## config.mk

```make
export PLATFORM = ihp-sg13g2
export DESIGN_NAME = tlu_record_unpacker_flat
export DESIGN_NICKNAME = d
export VERILOG_FILES = /design/src/rtl/tlu_record_unpacker_if.sv /design/src/rtl/tlu_record_unpacker.sv /design/src/flat_wrapper.sv
export SDC_FILE = /design/constraint.sdc
export NUM_CORES = 1
export LEC_CHECK = 0
export BUFFER_PORTS_ARGS = -buffer_cell sg13g2_buf_2
export CORE_MARGIN = 17
export CORE_UTILIZATION = 52
export CTS_CLUSTER_SIZE = 6
export DETAILED_ROUTE_END_ITERATION = 12
export PLACE_DENSITY_LB_ADDON = 0.12
export SYNTH_ARGS = -nofsm -noshare
export SYNTH_HDL_FRONTEND = slang
export SYNTH_SLANG_ARGS = --single-unit
export TNS_END_PERCENT = 50
```

## constraint.sdc

```tcl
create_clock -name BUS_CLK -period 1.3 [get_ports BUS_CLK]
set_input_delay 0.195 -clock BUS_CLK [delete_from_list [all_inputs] [get_ports BUS_CLK]]
set_output_delay 0.195 -clock BUS_CLK [all_outputs]
set_load 0.005 [all_outputs]
```

## src/rtl/tlu_record_unpacker_if.sv

```systemverilog
// Source-FIFO and readout-stream signals of the trigger-record unpacker.
// master = unpacker side, slave = FIFO/consumer side.
interface tlu_record_unpacker_if;
    logic        FIFO_EMPTY;
    logic [15:0] FIFO_DATA;
    logic        FIFO_READ;
    logic [31:0] DATA_OUT;
    logic        DATA_VALID;
    logic        DATA_READY;
    logic        RECORD_LAST;

    modport master (
        input  FIFO_EMPTY, FIFO_DATA, DATA_READY,
        output FIFO_READ, DATA_OUT, DATA_VALID, RECORD_LAST
    );
    modport slave (
        output FIFO_EMPTY, FIFO_DATA, DATA_READY,
        input  FIFO_READ, DATA_OUT, DATA_VALID, RECORD_LAST
    );
endinterface

```

## src/rtl/tlu_record_unpacker.sv

```systemverilog
// Reassembles 8x16-bit trigger records into 4x32-bit valid/ready words.
// Optional trigger-ID continuity checker enabled by defining TLU_RECORD_ID_CHECK_EN.
module tlu_record_unpacker #(
    parameter int WORDS_PER_RECORD = 8,
    parameter int ERR_CNT_WIDTH    = 16
) (
    input  logic                     BUS_CLK,
    input  logic                     BUS_RST_N,
    input  logic                     ENABLE,
    tlu_record_unpacker_if.master    bus,
    output logic [31:0]              RECORD_CNT,
    output logic [ERR_CNT_WIDTH-1:0] ID_ERR_CNT,
    output logic                     BUSY
);
    localparam logic [2:0] LAST_IDX = 3'(WORDS_PER_RECORD - 1);

    logic [2:0]  idx;
    logic [15:0] lo_reg;
    logic        out_free;
    logic        rd;
    logic        rd_hi;
    logic        rd_last;

    // Even words only need the lo_reg slot; odd words need DATA_OUT free.
    always_comb begin
        out_free = !bus.DATA_VALID || bus.DATA_READY;
        rd       = BUS_RST_N && !bus.FIFO_EMPTY && ((idx != 3'd0) || ENABLE) &&
                   (!idx[0] || out_free);
        rd_hi    = rd && idx[0];
        rd_last  = rd_hi && (idx == LAST_IDX);
    end

    assign bus.FIFO_READ = rd;
    assign BUSY          = (idx != 3'd0) || bus.DATA_VALID;

    always_ff @(posedge BUS_CLK or negedge BUS_RST_N) begin
        if (!BUS_RST_N) begin
            idx    <= 3'd0;
            lo_reg <= 16'h0;
        end else if (rd) begin
            idx <= idx + 3'd1;
            if (!idx[0]) lo_reg <= bus.FIFO_DATA;
        end
    end

    // A new HI word takes priority over clearing on acceptance.
    always_ff @(posedge BUS_CLK or negedge BUS_RST_N) begin
        if (!BUS_RST_N) begin
            bus.DATA_OUT    <= 32'h0;
            bus.DATA_VALID  <= 1'b0;
            bus.RECORD_LAST <= 1'b0;
        end else if (rd_hi) begin
            bus.DATA_OUT    <= {bus.FIFO_DATA, lo_reg};
            bus.DATA_VALID  <= 1'b1;
            bus.RECORD_LAST <= (idx == LAST_IDX);
        end else if (bus.DATA_VALID && bus.DATA_READY) begin
            bus.DATA_VALID  <= 1'b0;
            bus.RECORD_LAST <= 1'b0;
        end
    end

    always_ff @(posedge BUS_CLK or negedge BUS_RST_N) begin
        if (!BUS_RST_N)   RECORD_CNT <= 32'h0;
        else if (rd_last) RECORD_CNT <= RECORD_CNT + 32'd1;
    end

`ifdef TLU_RECORD_ID_CHECK_EN
    logic [31:0] expected_id;
    logic [31:0] rx_id;
    logic        id_seen;

    // The trigger ID low half is the even word still sitting in lo_reg.
    assign rx_id = {bus.FIFO_DATA, lo_reg};

    always_ff @(posedge BUS_CLK or negedge BUS_RST_N) begin
        if (!BUS_RST_N) begin
            expected_id <= 32'h0;
            id_seen     <= 1'b0;
            ID_ERR_CNT  <= '0;
        end else if (rd_last) begin
            expected_id <= rx_id;
            id_seen     <= 1'b1;
            if (id_seen && (rx_id != expected_id + 32'd1) && (ID_ERR_CNT != '1))
                ID_ERR_CNT <= ID_ERR_CNT + ERR_CNT_WIDTH'(1);
        end
    end
`else
    assign ID_ERR_CNT = '0;
`endif
endmodule

```

## src/flat_wrapper.sv

```systemverilog
// flat-port wrapper written by rule: the top's interface ports become plain ports
module tlu_record_unpacker_flat 
#(
    parameter int WORDS_PER_RECORD = 8,
    parameter int ERR_CNT_WIDTH    = 16
)
  (BUS_CLK, BUS_RST_N, ENABLE, RECORD_CNT, ID_ERR_CNT, BUSY, bus_FIFO_EMPTY, bus_FIFO_DATA, bus_DATA_READY, bus_FIFO_READ, bus_DATA_OUT, bus_DATA_VALID, bus_RECORD_LAST);
  tlu_record_unpacker_if bus_i ();
  input  logic BUS_CLK;
  input  logic BUS_RST_N;
  input  logic ENABLE;
  output logic [31:0] RECORD_CNT;
  output logic [ERR_CNT_WIDTH-1:0] ID_ERR_CNT;
  output logic BUSY;
  input wire logic [$bits(bus_i.FIFO_EMPTY)-1:0] bus_FIFO_EMPTY;
  input wire logic [$bits(bus_i.FIFO_DATA)-1:0] bus_FIFO_DATA;
  input wire logic [$bits(bus_i.DATA_READY)-1:0] bus_DATA_READY;
  output wire logic [$bits(bus_i.FIFO_READ)-1:0] bus_FIFO_READ;
  output wire logic [$bits(bus_i.DATA_OUT)-1:0] bus_DATA_OUT;
  output wire logic [$bits(bus_i.DATA_VALID)-1:0] bus_DATA_VALID;
  output wire logic [$bits(bus_i.RECORD_LAST)-1:0] bus_RECORD_LAST;
  assign bus_i.FIFO_EMPTY = bus_FIFO_EMPTY;
  assign bus_i.FIFO_DATA = bus_FIFO_DATA;
  assign bus_i.DATA_READY = bus_DATA_READY;
  assign bus_FIFO_READ = bus_i.FIFO_READ;
  assign bus_DATA_OUT = bus_i.DATA_OUT;
  assign bus_DATA_VALID = bus_i.DATA_VALID;
  assign bus_RECORD_LAST = bus_i.RECORD_LAST;
  tlu_record_unpacker #(.WORDS_PER_RECORD(WORDS_PER_RECORD), .ERR_CNT_WIDTH(ERR_CNT_WIDTH)) u_core (.BUS_CLK(BUS_CLK), .BUS_RST_N(BUS_RST_N), .ENABLE(ENABLE), .bus(bus_i), .RECORD_CNT(RECORD_CNT), .ID_ERR_CNT(ID_ERR_CNT), .BUSY(BUSY));
endmodule
```

==> results of run 1 <==
kinds of logic (layout without fill, tap and decap cells):
| logic type | after synthesis | after routing | share of synthesized area |
|---|---|---|---|
| multiplexers | 48 | 48 | 0.135 |
| flip-flops | 85 | 85 | 0.648 |
| AO/OA/AOI/OAI | 2 | 2 | 0.00339 |
| XOR/XNOR | 34 | 34 | 0.0767 |
| other | 1 | 16 | 0.00113 |
| buffers and inverters | 29 | 174 | 0.0361 |
| AND/OR/NAND/NOR | 64 | 64 | 0.0996 |
final cells by class:
class | count | area share
multi-input combinational | 148 | 0.255
inverter | 5 | 0.00337
clock buffer | 17 | 0.0485
timing repair buffer | 141 | 0.155
clock inverter | 11 | 0.00741
sequential | 85 | 0.517
tie | 16 | 0.0144
cell usage after synthesis, drive strengths merged, types with 4 or more instances:
master and instances:
dfrbpq 85, mux2 48, xnor2 25, buf 24, nand3 15, nand2 10, xor2 9, nor2 8
nand4 6, inv 5, and4 4, nand2b 4, nor3 4
cell usage in the layout, fill, tap and decap left out, types with 3 or more instances in the layout:
| master | n |
|---|---|
| buf_2 | 94 |
| dfrbpq_1 | 81 |
| mux2_1 | 48 |
| buf_1 | 40 |
| xnor2_1 | 25 |
| buf_8 | 17 |
| inv_1 | 16 |
| tielo | 16 |
| nand3_1 | 15 |
| nand2_1 | 10 |
| xor2_1 | 9 |
| buf_4 | 7 |
| nor2_1 | 6 |
| nand4_1 | 6 |
| and4_1 | 4 |
| dfrbpq_2 | 4 |
| nand2b_1 | 3 |
| nor3_2 | 3 |
power by group through the flow:
stage	clock [mW]	combinational [mW]	sequential (mW)
2_1_floorplan	0	0.594	4.96
3_3_place_gp	0	1.20	4.99
3_5_place_dp	0	1.22	5.01
4_1_cts	1.65	1.23	4.98
5_1_grt	1.74	1.34	5.05
6_report	1.61	1.21	4.97
worst paths after layout:
| path | start | to | slack [ns] | cells past startpoint |
|---|---|---|---|---|
| max reg2reg | u_core.RECORD_CNT[2] | u_core.RECORD_CNT[23] | 0.05 | 7 |
| max | u_core.RECORD_CNT[2] | u_core.RECORD_CNT[23] | 0.05 | 7 |
| min in group asynchronous | BUS_RST_N | u_core.RECORD_CNT[15] | 0.19 | 2 |
| min | bus_DATA_READY | u_core.bus.DATA_VALID | 0.02 | 2 |
| max in group asynchronous | BUS_RST_N | u_core.lo_reg[12] | 0.53 | 4 |
| min reg2reg | u_core.RECORD_CNT[31] | u_core.RECORD_CNT[31] | 0.28 | 1 |
layer usage:
metal	routed length [microns]	part of all wire	GRT usage	vias to the layer above
Metal2	5840	0.54	0.174	998
Metal1	-	-	-	1257
Metal5	0	0	0	-
Metal4	121	0.011	0.00130	0
Metal3	4790	0.45	0.114	26
through the flow:
step                       util  setup slack (ns)  power (mW)  instance area [sq um]
after global placement    0.633            0.0396        6.19                   7430
after global routing      0.688           -0.0223        8.12                   8080
after detailed placement  0.633           -0.0170        6.23                   7430
after floorplan               -             0.115        5.56                   6540
after CTS                 0.679          0.000535        7.85                   7970
final                     0.688            0.0523        7.78                   8080
what timing repair did:
action / in CTS / in global routing
resized for setup: 1 / 12
pin swaps: 3 / 8
setup buffers: 10 / 8
endpoints found under the hold margin: 0 / 0
endpoints found under the setup margin: 4 / 14
==> flow_summary_export.csv, run 1 <==
group,metric,value,unit
pwr,comb_power_share,0.155,
clock_tree,cts_max_level,4,
clock_tree,cts_tree,"done",
critical_path,crit_type,"flip-flop to flip-flop",
route,routedWlPerCell,25.4,microns
finish,instances_no_fill,423,
sta,drv_fanout,1,
global_route,grt_use_total,0.0705,
critical_path,worst_path_max_delay_cell,"dfrbpq_2",
logic_synthesis,syn_area,6430,sq um
place,port_buffers,88,
logic_synthesis,synth_top_area_share,0.648,
finish,regArea,4170,sq um
pwr,swShare,0.175,
critical_path,crit_arrival,1.45,ns
finish,n_fill_cell,554,
critical_path,endpoint_kind,"flip-flop",
place,dp_hpwl,8390,microns
logic_synthesis,yosys_register_bits,85,
finish,drive_gt1_frac,0.312,
global_route,grt_pass1_vias,2534,
pwr,cellLeakagePower,281,nW
sta,relSlewSlack,0.896,
critical_path,cp_cell_sequence,"nand4_1 -> buf_2 -> or3_2 -> or4_1 -> buf_8 -> nor3_2 -> xor2_1",
sta,finalCritPeriodShare,0.960,
outcome,status,"complete, but fails checks",
global_route,grt_pass1_wl,16700,microns
floorplanning,nWellTaps,0,
finish,finalNetCount,435,
route,firstDrtPassIters,4,
outcome,failed_checks,"fanout limit",
sta,finalSetupViolCount,0,
pwr,intPower,6.42,mW
logic_synthesis,synth_ff_type,"dfrbpq_1",
sta,max_freq,801,MHz
route,drc_errors,0,
floorplanning,dieArea,21100,sq um
sta,tns,0,ns
global_route,grt_antenna_before_repair,0,
route,drt_first_iter_violations,82,
logic_synthesis,synth_largest_area_cell,"dfrbpq_1",
clock_tree,clkTransAtPathRegs,0.03,ns
clock_tree,clkSinkCount,85,
finish,n_antenna_cell,0,
critical_path,worst-path-buf-inv,2,
floorplanning,start_util,0.548,
route,ant_nets,0,
finish,syn2layout_area_growth,25.6,%
sta,rsz0062_at_grt,"yes",
place,globalplace.congestion,0.525,
critical_path,slowest_delay,0.20,ns
sta,min_period,1.25,ns
logic_synthesis,yosysSeqAreaShare,0.648,
clock_tree,numCtsBuffers,17,
pwr,power_density,964,nW/um^2
pwr,clockPowerShare,0.207,
pwr,ir_worst_vdd,0.0113,V
logic_synthesis,netlist_instances,263,
route,viasPerCell,5.39,
route,routed_wl,10800,microns
global_route,grt_max_degree,17,
pwr,p_seq_frac,0.638,
logic_synthesis,syn_avg_cell_area,24.4,sq um
sta,finalHoldViolations,0,
floorplanning,ios,105,
route,vias,2281,
sta,whs,0.0236,ns
logic_synthesis,yosysUniqueCellTypes,32,
floorplanning,die_h,145,microns
sta,clock_skew,0.00337,ns
run,cap_violations,0,
logic_synthesis,yosys_warnings,1,
floorplanning,rows,28,
critical_path,path_max_fanout,8,
pwr,p_sw,1.37,mW
sta,slew_violations,0,
critical_path,cp.required,1.51,ns
sta,tightest_slew,0.261,ns
floorplanning,core,11700,sq um
clock_tree,clk_latency,0.33,ns
clock_tree,root_buffer,"buf_4",
global_route,gr-total-overflow,0,
place,dp.cells,377,
min_path,hold_path.class,"input port to flip-flop",
critical_path,worst_setup_path_start_kind,"flip-flop",
clock_tree,postCtsHoldBufs,0,
logic_synthesis,synth_area_leaders,"dfrbpq_1, mux2_1, xnor2_1",
floorplanning,die_w,145,microns
critical_path,cp_top_family,"simple AND/OR/NAND/NOR gates",
clock_tree,clock_path_buffers,2,
finish,multi_input_area,2060,sq um
Note: power is estimated with default switching activity, not from simulation.
==> run 2: changes to the inputs <==
Settings changed: CELL_PAD_IN_SITES_DETAIL_PLACEMENT set to 1, CELL_PAD_IN_SITES_GLOBAL_PLACEMENT set to 2, CORE_UTILIZATION 52 to 37.
==> run 2 against run 1 <==
  * The run still ends with fanout limit unresolved
  * Core utilization fell by 21 points
  * Flip-flop and latch count is the same
  * Design area increased by 0.90%
  * Combinational power is 3% higher
  * Total power increased by 0.88%
  * Critical endpoint is now u_core.RECORD_CNT[26]
  * Largest power group unchanged
==> flow_summary_export.csv, run 2 (same netlist as run 1, synthesis figures left out) <==
group,metric,value,unit
floorplanning,nWellTaps,0,
finish,n_fill_cell,1109,
place,dp_hpwl,9280,microns
route,vias,2278,
finish,syn2layout_area_growth,26.7,%
critical_path,crit_type,"flip-flop to flip-flop",
pwr,p_sw,1.42,mW
route,drt_first_iter_violations,62,
critical_path,endpoint_kind,"flip-flop",
sta,max_freq,824,MHz
outcome,failed_checks,"fanout limit",
finish,finalNetCount,444,
global_route,grt_pass1_vias,2696,
critical_path,cp.required,1.51,ns
pwr,power_density,964,nW/um^2
place,dpl_cell_area,7590,sq um
sta,slew_violations,0,
global_route,gr-total-overflow,0,
finish,n_antenna_cell,0,
route,ant_nets,0,
route,routedWlPerCell,27.5,microns
clock_tree,numCtsBuffers,17,
finish,final_cell_mix,"buf_2, dfrbpq_1, buf_1",
route,wl_metal4,21,microns
pwr,ir_worst_vdd,0.0113,V
sta,min_period,1.21,ns
sta,whs,0.0236,ns
route,viasPerCell,5.27,
floorplanning,die_h,166,microns
sta,finalCritPeriodShare,0.934,
pwr,cellLeakagePower,559,nW
sta,rsz0062_at_grt,"yes",
clock_tree,root_buffer,"buf_4",
place,globalplace.congestion,0.533,
sta,tightest_slew,0.234,ns
pwr,comb_power_share,0.159,
pwr,total_power,7.85,mW
sta,fin_ws,0.0860,ns
place,post-place-ws,-0.0309,ns
clock_tree,postCtsHoldBufs,0,
sta,relSlewSlack,0.907,
outcome,status,"complete, but fails checks",
global_route,grt_use_total,0.0602,
clock_tree,cts_max_level,4,
route,drc_errors,0,
global_route,grt_pass1_wl,18600,microns
floorplanning,die_w,166,microns
run,cap_violations,0,
route,metal3_length,5260,microns
critical_path,crit_arrival,1.42,ns
sta,clock_skew,0.00273,ns
clock_tree,clkTransAtPathRegs,0.03,ns
clock_tree,clk_latency,0.33,ns
floorplanning,start_util,0.380,
global_route,grt_max_degree,17,
critical_path,worst_setup_path_start_kind,"flip-flop",
clock_tree,cts_tree,"done",
floorplanning,ios,105,
sta,finalHoldViolations,0,
sta,tns,0,ns
clock_tree,clkSinkCount,85,
sta,finalSetupViolCount,0,
min_path,hold_path.class,"input port to flip-flop",
finish,drive_gt1_frac,0.299,
finish,final_common_cell,"buf_2",
pwr,intPower,6.43,mW
pwr,clockPowerShare,0.209,
place,port_buffers,88,
route,routed_wl,11900,microns
route,metal2Wirelength,6600,microns
floorplanning,rows,34,
clock_tree,clock_path_buffers,2,
finish,design_area,8150,sq um
global_route,grt_antenna_before_repair,0,
pwr,p_seq_frac,0.632,
route,firstDrtPassIters,4,
floorplanning,dieArea,27500,sq um
sta,drv_fanout,1,
floorplanning,core,16900,sq um
pwr,swShare,0.180,
critical_path,path_max_fanout,5,
==> run 2: cell types whose count changed in the layout (fill, tap and decap cells not counted) <==
| cell | delta |
|---|---|
| buf_4 | -4 |
| buf_8 | +3 |
| buf_1 | +10 |
| nor3_1 | +2 |
| dfrbpq_2 | -1 |
| dfrbpq_1 | +1 |
| nor2_1 | -1 |
| nor2_2 | +1 |
| nor3_2 | -2 |
==> run 2: final cells by class <==
class                           count  area, sq um  share of cell area
Inverter                            5         27.2             0.00334
Multi-Input combinational cell    148         2040               0.251
Sequential cell                    85         4170               0.512
Clock buffer                       17          392              0.0481
Tie cell                           16          116              0.0143
Clock inverter                     11         59.9             0.00735
Timing Repair Buffer              150         1340               0.164
==> run 2: metrics by stage <==
step | utilization | cells
2_1_floorplan | - | 278
4_1_cts | 0.478 | 425
3_5_place_dp | 0.449 | 393
6_report | 0.482 | 432
5_1_grt | 0.482 | 432
3_3_place_gp | 0.449 | 393
==> run 2: what timing repair did <==
item | 4_1_cts | 5_1_grt
setup buffers | 4 | 7
endpoints found under the setup margin | 3 | 10
resized for setup | 1 | 7
pin swaps | 2 | 11
==> run 2: worst max-delay path, stage by stage, from the launching register on <==
cell and delay (ns):
dfrbpq_1 0.18, and4_1 0.19, nand4_1 0.14, or4_1 0.29, nor3_1 0.16, xor2_1 0.14
==> run 2: path summary, 6_finish.rpt <==
| kind | slack [ns] | from | cells after the start | endpoint |
|---|---|---|---|---|
| max in group asynchronous | 0.47 | BUS_RST_N | 4 | u_core.RECORD_CNT[8] |
| worst max register to register | 0.09 | u_core.RECORD_CNT[16] | 5 | u_core.RECORD_CNT[26] |
| worst min register to register | 0.28 | u_core.RECORD_CNT[31] | 1 | u_core.RECORD_CNT[31] |
| worst min-delay path | 0.02 | bus_DATA_READY | 2 | u_core.bus.DATA_VALID |
| min in group asynchronous | 0.20 | BUS_RST_N | 2 | u_core.bus.DATA_OUT[3] |
| worst max-delay path | 0.09 | u_core.RECORD_CNT[16] | 5 | u_core.RECORD_CNT[26] |
==> run 2: power groups by stage <==
stage	clock (mW)	sequential, mW	combinational (mW)
global placement	0	5.00	1.25
finish	1.64	4.96	1.25
floorplan	0	4.96	0.594
detailed placement	0	5.00	1.28
global route	1.80	5.04	1.39
CTS	1.69	4.97	1.28
==> run 2: routing by layer <==
| metal | share of wire | GRT usage |
|---|---|---|
| Metal5 | 0 | 0 |
| Metal4 | 0.0018 | 0 |
| Metal3 | 0.44 | 0.0964 |
| Metal2 | 0.56 | 0.151 |
